$ cat config.mk
export PLATFORM = ihp-sg13g2
export DESIGN_NAME = execute_stage_flat
export DESIGN_NICKNAME = d
export VERILOG_FILES = /design/src/rtl/execute_stage_if.sv /design/src/rtl/execute_stage.sv /design/src/flat_wrapper.sv
export SDC_FILE = /design/constraint.sdc
export NUM_CORES = 2
export LEC_CHECK = 0
export BUFFER_PORTS_ARGS = -buffer_cell sg13g2_buf_2
export CORE_MARGIN = 22
export CORE_UTILIZATION = 45
export CTS_CLUSTER_DIAMETER = 30
export DETAILED_ROUTE_END_ITERATION = 7
export GPL_TIMING_DRIVEN = 0
export SKIP_LAST_GASP = 1
export SLEW_MARGIN = 0
export SYNTH_ARGS = -nofsm -noshare
export SYNTH_HDL_FRONTEND = slang
export SYNTH_SLANG_ARGS = --single-unit
$ cat constraint.sdc
create_clock -name clk -period 8.81 [get_ports clk]
set_input_delay 0.881 -clock clk [delete_from_list [all_inputs] [get_ports clk]]
set_output_delay 0.881 -clock clk [all_outputs]
set_load 0.02 [all_outputs]
$ cat src/rtl/execute_stage_if.sv
// Decode-to-execute handshake and the execute-stage result bus.
interface execute_stage_if;
  logic        in_valid;
  logic        in_ready;
  logic        flush;
  logic [31:0] Instruction;
  logic [63:0] PC;
  logic [63:0] ReadData1;
  logic [63:0] ReadData2;
  logic [63:0] SignExtImm;
  logic        ALUSrc;
  logic [3:0]  ALUCtl;
  logic        B, BZ, BNZ, MemRead, MemWrite, MemToReg, RegWrite;

  logic [31:0] Instruction_o;
  logic [63:0] branchAddress;
  logic [63:0] Results;
  logic [63:0] Data2;
  logic        zero;
  logic        B_o, BZ_o, BNZ_o, MemRead_o, MemWrite_o, MemToReg_o, RegWrite_o;
  logic        out_valid;

  modport master (
    output in_valid, flush, Instruction, PC, ReadData1, ReadData2, SignExtImm,
           ALUSrc, ALUCtl, B, BZ, BNZ, MemRead, MemWrite, MemToReg, RegWrite,
    input  in_ready, Instruction_o, branchAddress, Results, Data2, zero,
           B_o, BZ_o, BNZ_o, MemRead_o, MemWrite_o, MemToReg_o, RegWrite_o, out_valid
  );

  modport slave (
    input  in_valid, flush, Instruction, PC, ReadData1, ReadData2, SignExtImm,
           ALUSrc, ALUCtl, B, BZ, BNZ, MemRead, MemWrite, MemToReg, RegWrite,
    output in_ready, Instruction_o, branchAddress, Results, Data2, zero,
           B_o, BZ_o, BNZ_o, MemRead_o, MemWrite_o, MemToReg_o, RegWrite_o, out_valid
  );
endinterface

$ cat src/rtl/execute_stage.sv
// Pipeline execute stage: single-cycle ALU, branch-target adder and a
// 64-iteration shift-add multiplier that stalls the decode stage while busy.
module execute_stage (
  input  logic            clk,
  input  logic            reset_n,
  execute_stage_if.slave  ex
);
  typedef enum logic {IDLE = 1'b0, MUL_BUSY = 1'b1} state_t;

  localparam logic [3:0] ALU_AND  = 4'b0000;
  localparam logic [3:0] ALU_ORR  = 4'b0001;
  localparam logic [3:0] ALU_ADD  = 4'b0010;
  localparam logic [3:0] ALU_SUB  = 4'b0110;
  localparam logic [3:0] ALU_PASS = 4'b0111;
  localparam logic [3:0] ALU_NOR  = 4'b1100;
  localparam logic [3:0] ALU_MUL  = 4'b1000;

  state_t      r_state, w_state_next;
  logic [5:0]  r_count;
  logic [63:0] r_mcand, r_mplr, r_acc;

  // Fields of an in-flight multiply, held until its result is emitted.
  logic [31:0] r_cap_instr;
  logic [63:0] r_cap_br, r_cap_data2;
  logic [6:0]  r_cap_ctl;

  logic [31:0] r_instr_o;
  logic [63:0] r_br_o, r_results, r_data2_o;
  logic        r_zero, r_out_valid;
  logic [6:0]  r_ctl_o;

  logic [63:0] w_opb, w_alu, w_br, w_acc_next;
  logic [6:0]  w_ctl_in;
  logic        w_accept, w_is_mul, w_mul_done;

  assign w_opb      = ex.ALUSrc ? ex.SignExtImm : ex.ReadData2;
  assign w_br       = ex.PC + (ex.SignExtImm << 2);
  assign w_ctl_in   = {ex.B, ex.BZ, ex.BNZ, ex.MemRead, ex.MemWrite, ex.MemToReg, ex.RegWrite};
  assign w_is_mul   = (ex.ALUCtl == ALU_MUL);
  assign w_accept   = ex.in_valid && (r_state == IDLE) && !ex.flush;
  assign w_acc_next = r_acc + (r_mplr[0] ? r_mcand : '0);
  assign w_mul_done = (r_state == MUL_BUSY) && (r_count == 6'd63);

  always_comb begin
    w_alu = '0;
    case (ex.ALUCtl)
      ALU_AND:  w_alu = ex.ReadData1 & w_opb;
      ALU_ORR:  w_alu = ex.ReadData1 | w_opb;
      ALU_ADD:  w_alu = ex.ReadData1 + w_opb;
      ALU_SUB:  w_alu = ex.ReadData1 - w_opb;
      ALU_PASS: w_alu = w_opb;
      ALU_NOR:  w_alu = ~(ex.ReadData1 | w_opb);
      default:  w_alu = '0;
    endcase
  end

  always_comb begin
    w_state_next = r_state;
    case (r_state)
      IDLE:     if (w_accept && w_is_mul) w_state_next = MUL_BUSY;
      MUL_BUSY: if (ex.flush || w_mul_done) w_state_next = IDLE;
      default:  w_state_next = IDLE;
    endcase
  end

  always_ff @(posedge clk) begin
    if (!reset_n) r_state <= IDLE;
    else          r_state <= w_state_next;
  end

  always_ff @(posedge clk) begin
    if (!reset_n) begin
      r_count     <= '0;
      r_mcand     <= '0;
      r_mplr      <= '0;
      r_acc       <= '0;
      r_cap_instr <= '0;
      r_cap_br    <= '0;
      r_cap_data2 <= '0;
      r_cap_ctl   <= '0;
      r_instr_o   <= '0;
      r_br_o      <= '0;
      r_results   <= '0;
      r_data2_o   <= '0;
      r_zero      <= 1'b1;
      r_ctl_o     <= '0;
      r_out_valid <= 1'b0;
    end else begin
      // Every edge is a bubble unless a result is registered below.
      r_out_valid <= 1'b0;
      r_ctl_o     <= '0;
      if (ex.flush) begin
        r_count <= '0;
      end else if (w_accept) begin
        if (w_is_mul) begin
          r_count     <= '0;
          r_acc       <= '0;
          r_mcand     <= ex.ReadData1;
          r_mplr      <= w_opb;
          r_cap_instr <= ex.Instruction;
          r_cap_br    <= w_br;
          r_cap_data2 <= ex.ReadData2;
          r_cap_ctl   <= w_ctl_in;
        end else begin
          r_instr_o   <= ex.Instruction;
          r_br_o      <= w_br;
          r_results   <= w_alu;
          r_data2_o   <= ex.ReadData2;
          r_zero      <= (w_alu == '0);
          r_ctl_o     <= w_ctl_in;
          r_out_valid <= 1'b1;
        end
      end else if (r_state == MUL_BUSY) begin
        r_acc   <= w_acc_next;
        r_mcand <= r_mcand << 1;
        r_mplr  <= r_mplr >> 1;
        r_count <= r_count + 6'd1;
        if (w_mul_done) begin
          r_instr_o   <= r_cap_instr;
          r_br_o      <= r_cap_br;
          r_results   <= w_acc_next;
          r_data2_o   <= r_cap_data2;
          r_zero      <= (w_acc_next == '0);
          r_ctl_o     <= r_cap_ctl;
          r_out_valid <= 1'b1;
        end
      end
    end
  end

  assign ex.in_ready      = (r_state == IDLE);
  assign ex.Instruction_o = r_instr_o;
  assign ex.branchAddress = r_br_o;
  assign ex.Results       = r_results;
  assign ex.Data2         = r_data2_o;
  assign ex.zero          = r_zero;
  assign ex.out_valid     = r_out_valid;
  assign {ex.B_o, ex.BZ_o, ex.BNZ_o, ex.MemRead_o, ex.MemWrite_o, ex.MemToReg_o,
          ex.RegWrite_o} = r_ctl_o;
endmodule

$ cat src/flat_wrapper.sv
// flat-port wrapper written by rule: the top's interface ports become plain ports
module execute_stage_flat 
  (clk, reset_n, ex_in_valid, ex_flush, ex_Instruction, ex_PC, ex_ReadData1, ex_ReadData2, ex_SignExtImm, ex_ALUSrc, ex_ALUCtl, ex_B, ex_BZ, ex_BNZ, ex_MemRead, ex_MemWrite, ex_MemToReg, ex_RegWrite, ex_in_ready, ex_Instruction_o, ex_branchAddress, ex_Results, ex_Data2, ex_zero, ex_B_o, ex_BZ_o, ex_BNZ_o, ex_MemRead_o, ex_MemWrite_o, ex_MemToReg_o, ex_RegWrite_o, ex_out_valid);
  execute_stage_if ex_i ();
  input  logic clk;
  input  logic reset_n;
  input wire logic [$bits(ex_i.in_valid)-1:0] ex_in_valid;
  input wire logic [$bits(ex_i.flush)-1:0] ex_flush;
  input wire logic [$bits(ex_i.Instruction)-1:0] ex_Instruction;
  input wire logic [$bits(ex_i.PC)-1:0] ex_PC;
  input wire logic [$bits(ex_i.ReadData1)-1:0] ex_ReadData1;
  input wire logic [$bits(ex_i.ReadData2)-1:0] ex_ReadData2;
  input wire logic [$bits(ex_i.SignExtImm)-1:0] ex_SignExtImm;
  input wire logic [$bits(ex_i.ALUSrc)-1:0] ex_ALUSrc;
  input wire logic [$bits(ex_i.ALUCtl)-1:0] ex_ALUCtl;
  input wire logic [$bits(ex_i.B)-1:0] ex_B;
  input wire logic [$bits(ex_i.BZ)-1:0] ex_BZ;
  input wire logic [$bits(ex_i.BNZ)-1:0] ex_BNZ;
  input wire logic [$bits(ex_i.MemRead)-1:0] ex_MemRead;
  input wire logic [$bits(ex_i.MemWrite)-1:0] ex_MemWrite;
  input wire logic [$bits(ex_i.MemToReg)-1:0] ex_MemToReg;
  input wire logic [$bits(ex_i.RegWrite)-1:0] ex_RegWrite;
  output wire logic [$bits(ex_i.in_ready)-1:0] ex_in_ready;
  output wire logic [$bits(ex_i.Instruction_o)-1:0] ex_Instruction_o;
  output wire logic [$bits(ex_i.branchAddress)-1:0] ex_branchAddress;
  output wire logic [$bits(ex_i.Results)-1:0] ex_Results;
  output wire logic [$bits(ex_i.Data2)-1:0] ex_Data2;
  output wire logic [$bits(ex_i.zero)-1:0] ex_zero;
  output wire logic [$bits(ex_i.B_o)-1:0] ex_B_o;
  output wire logic [$bits(ex_i.BZ_o)-1:0] ex_BZ_o;
  output wire logic [$bits(ex_i.BNZ_o)-1:0] ex_BNZ_o;
  output wire logic [$bits(ex_i.MemRead_o)-1:0] ex_MemRead_o;
  output wire logic [$bits(ex_i.MemWrite_o)-1:0] ex_MemWrite_o;
  output wire logic [$bits(ex_i.MemToReg_o)-1:0] ex_MemToReg_o;
  output wire logic [$bits(ex_i.RegWrite_o)-1:0] ex_RegWrite_o;
  output wire logic [$bits(ex_i.out_valid)-1:0] ex_out_valid;
  assign ex_i.in_valid = ex_in_valid;
  assign ex_i.flush = ex_flush;
  assign ex_i.Instruction = ex_Instruction;
  assign ex_i.PC = ex_PC;
  assign ex_i.ReadData1 = ex_ReadData1;
  assign ex_i.ReadData2 = ex_ReadData2;
  assign ex_i.SignExtImm = ex_SignExtImm;
  assign ex_i.ALUSrc = ex_ALUSrc;
  assign ex_i.ALUCtl = ex_ALUCtl;
  assign ex_i.B = ex_B;
  assign ex_i.BZ = ex_BZ;
  assign ex_i.BNZ = ex_BNZ;
  assign ex_i.MemRead = ex_MemRead;
  assign ex_i.MemWrite = ex_MemWrite;
  assign ex_i.MemToReg = ex_MemToReg;
  assign ex_i.RegWrite = ex_RegWrite;
  assign ex_in_ready = ex_i.in_ready;
  assign ex_Instruction_o = ex_i.Instruction_o;
  assign ex_branchAddress = ex_i.branchAddress;
  assign ex_Results = ex_i.Results;
  assign ex_Data2 = ex_i.Data2;
  assign ex_zero = ex_i.zero;
  assign ex_B_o = ex_i.B_o;
  assign ex_BZ_o = ex_i.BZ_o;
  assign ex_BNZ_o = ex_i.BNZ_o;
  assign ex_MemRead_o = ex_i.MemRead_o;
  assign ex_MemWrite_o = ex_i.MemWrite_o;
  assign ex_MemToReg_o = ex_i.MemToReg_o;
  assign ex_RegWrite_o = ex_i.RegWrite_o;
  assign ex_out_valid = ex_i.out_valid;
  execute_stage u_core (.clk(clk), .reset_n(reset_n), .ex(ex_i));
endmodule
==> run_results.csv <==
group,metric,value,unit
route,drtAntennaViolNets,0,
sta,relSlewSlack,0.7418,
sta,rsz0062_at_grt,"no",
worst_setup_path,crit_path_end_kind,"flip-flop",
worst_setup_path,reg2reg_slack,480,ps
sta,tightestPinTransition,647.4,ps
placed_design,gp_congestion,0.5733,
floorplanning,die_w,487.4,um
floorplanning,rows,117,
layout,nNetsFinal,9181,
worst_setup_path,crit_path_start_kind,"input pin",
route,firstDrtPassIters,5,
global_route,grt_usage,0.1658,
synthesis,ys_ff_latch,599,
global_route,grt.overflow.total,0,
floorplanning,core,0.1959,mm^2
run_status,status,"complete, but fails checks",
route,drc_errors,0,
sta,post-route-min-period,8500,ps
hold_path,holdCritPathClass,"reg -> reg",
worst_setup_path,arrival,8780,ps
sta,max_freq,0.1177,GHz
synthesis,synth_area_leaders,"dfrbpq_1, a21oi_1, nand2_1",
floorplanning,die_area,0.2376,mm^2
sta,maxSlewViolCount,0,
sta,setup_viol,0,
placed_design,place_inst,8625,
synthesis,ys.flop_type,"dfrbpq_1",
clock_tree,postCtsHoldBufs,0,
worst_setup_path,slowest_stage,"buf_1",
synthesis,yosys_warnings,1,
floorplanning,ios,538,
sta,finalHoldViolCount,0,
synthesis,synth-seq-area-share,0.3317,
clock_tree,htree_num_levels,5,
layout,syn_to_final_growth,27.67,%
clock_tree,clockRootBuffer,"buf_16",
clock_tree,tritoncts,"built",
route,viasPerCell,6.451,
worst_setup_path,worstSetupStartpoint,"ex_ALUSrc",
floorplanning,die_h,487.4,um
worst_setup_path,path_max_fanout,8,
worst_setup_path,timing.rr.start,"u_core.r_mplr[0]",
layout,seqCellArea,0.02934,mm^2
route,num_vias,58240,
synthesis,synth_top_cells_by_count,"nand2_1, a21oi_1, nor2_1, buf_1, dfrbpq_1",
synthesis,synth_top_area_frac,0.3317,
hold_path,min_from,"u_core.ex.Results[39]",
layout,fin_util,0.5764,
global_route,grt_pass1_vias,53600,
power_and_ir_drop,ir_worst_vdd,0.006638,V
worst_setup_path,crit_required,9090,ps
synthesis,syn_area_per_cell,12.36,um^2
worst_setup_path,crit_top_cell,"buf_1",
clock_tree,clock_path_buffers,4,
sta,fin_tns_setup,0,ps
clock_tree,cts_resized,0,
layout,final_cells,9027,
floorplanning,tap_cells,0,
global_route,antenna_found_initial,14,
job,cap_violations,0,
global_route,grt_pass1_wl,439.0,mm
power_and_ir_drop,p_leak,5801,nW
clock_tree,clk-insertion-delay-late,460,ps
synthesis,post-synth-top-count-cell,"nand2_1",
global_route,grt_max_degree,17,
sta,timing.final.crit_share,0.9648,
synthesis,ys_types,39,
floorplanning,initial_core_util,0.4515,
clock_tree,cts_buffers,250,
worst_setup_path,max_stage_delay,270,ps
clock_tree,clk_pin_slew,20,ps
clock_tree,clock-sinks,599,
run_status,violations,"fanout limit",
sta,final.setup_skew,56.95,ps
power_and_ir_drop,power.density,96.36,mW/mm^2
sta,fanout_violations,1,
synthesis,synth_cells,7160,
synthesis,yosys.area.top_type,"dfrbpq_1",
placed_design,hpwlAfterDp,263.1,mm
synthesis,syn-cell-area,0.08847,mm^2
placed_design,place_ws,-49.22,ps
layout,drive_gt1_frac,0.1008,
sta,setup_slack,310.3,ps
clock_tree,cts_setup_buffers,0,
layout,multi_input_area,0.05075,mm^2
worst_setup_path,critPathKind,"in -> reg",
placed_design,portBuffers,386,
route,wl,315.0,mm
route,wire_per_inst,34.90,um
route,drt_iter0_drc,5286,
layout,num-fill-cells,11230,
sequential cells by signal, summed over array words and instances (netlist names):
name                     flops
u_core.r_count               6
u_core.ex.Instruction_o     32
u_core.r_mplr               64
u_core.ex.out_valid          1
u_core.r_cap_br             64
u_core.ex.branchAddress     64
u_core.r_ctl_o               7
u_core.r_acc                64
u_core.ex.Results           64
u_core.ex.Data2             64
u_core.r_state               1
u_core.r_cap_data2          64
u_core.ex.zero               1
u_core.r_cap_ctl             7
u_core.r_mcand              64
u_core.r_cap_instr          32
routing by layer:
layer | routed length (um) | up-vias | GRT usage
Metal1 | - | 27350 | -
Metal2 | 140000 | 27080 | 0.3865
Metal3 | 137100 | 3633 | 0.2614
Metal4 | 35650 | 174 | 0.02775
Metal5 | 2245 | - | 0.001764
cell usage in the layout (no fill, tap or decap), types with 128 or more instances in the layout:
cell type,synthesis,routed
xor2_1,128,128
a21oi_1,1064,1064
buf_1,766,1244
a22oi_1,156,156
buf_2,100,489
buf_16,2,261
o21ai_1,478,478
nor2_1,858,858
a21o_1,143,143
dfrbpq_1,599,599
tiehi,1,599
nor3_1,243,243
inv_1,201,253
xnor2_1,282,282
nand2_1,1216,1216
kinds of logic after synthesis:
group	synth area share
mux	0.01415
other cells	0.00008204
compound gates	0.2176
simple gates	0.2745
buf+inv	0.09461
flops	0.3317
xor+xnor	0.06727
report_power, final:
part,total (mW),switching [mW],internal (mW)
clock network,6.07,1.54,4.53
registers,3.74,0.00996,3.73
logic,1.07,0.725,0.349
final timing paths:
check,end,cells past startpoint
worst min-delay path,u_core.ex.Results[39],2
worst max register to register,u_core.ex.zero,41
worst max-delay path,u_core.ex.zero,51
worst min register to register,u_core.ex.Results[39],2
worst max-delay path: cells and delay by family:
family                    cells  cell delay (ps)
muxes                         1              220
xor gates and xnor gates      2              240
and+or+nand+nor              16             2030
buffers and inverters        21             3930
AOI/OAI and AO/OA            11             1430
stage by stage:
step	cell area [um^2]	total power, mW	hold WS (ps)
final	112900	10.88	286.8
after global routing	112900	11.10	202.4
after CTS	112900	10.83	288.4
after detailed placement	99800	4.803	282.7
after global placement	96310	4.730	279.3
after floorplan	92810	4.415	266.7
layout make-up:
class,instances,area share
Clock buffer,285,0.1094
Multi-Input combinational cell,5451,0.4493
Clock inverter,116,0.006843
Antenna cell,1,0.00004819
Tie cell,599,0.03849
Buffer,907,0.06435
Inverter,202,0.009751
Sequential cell,599,0.2598
Timing Repair Buffer,867,0.06196
No activity file was read; power rests on OpenSTA's default activity.
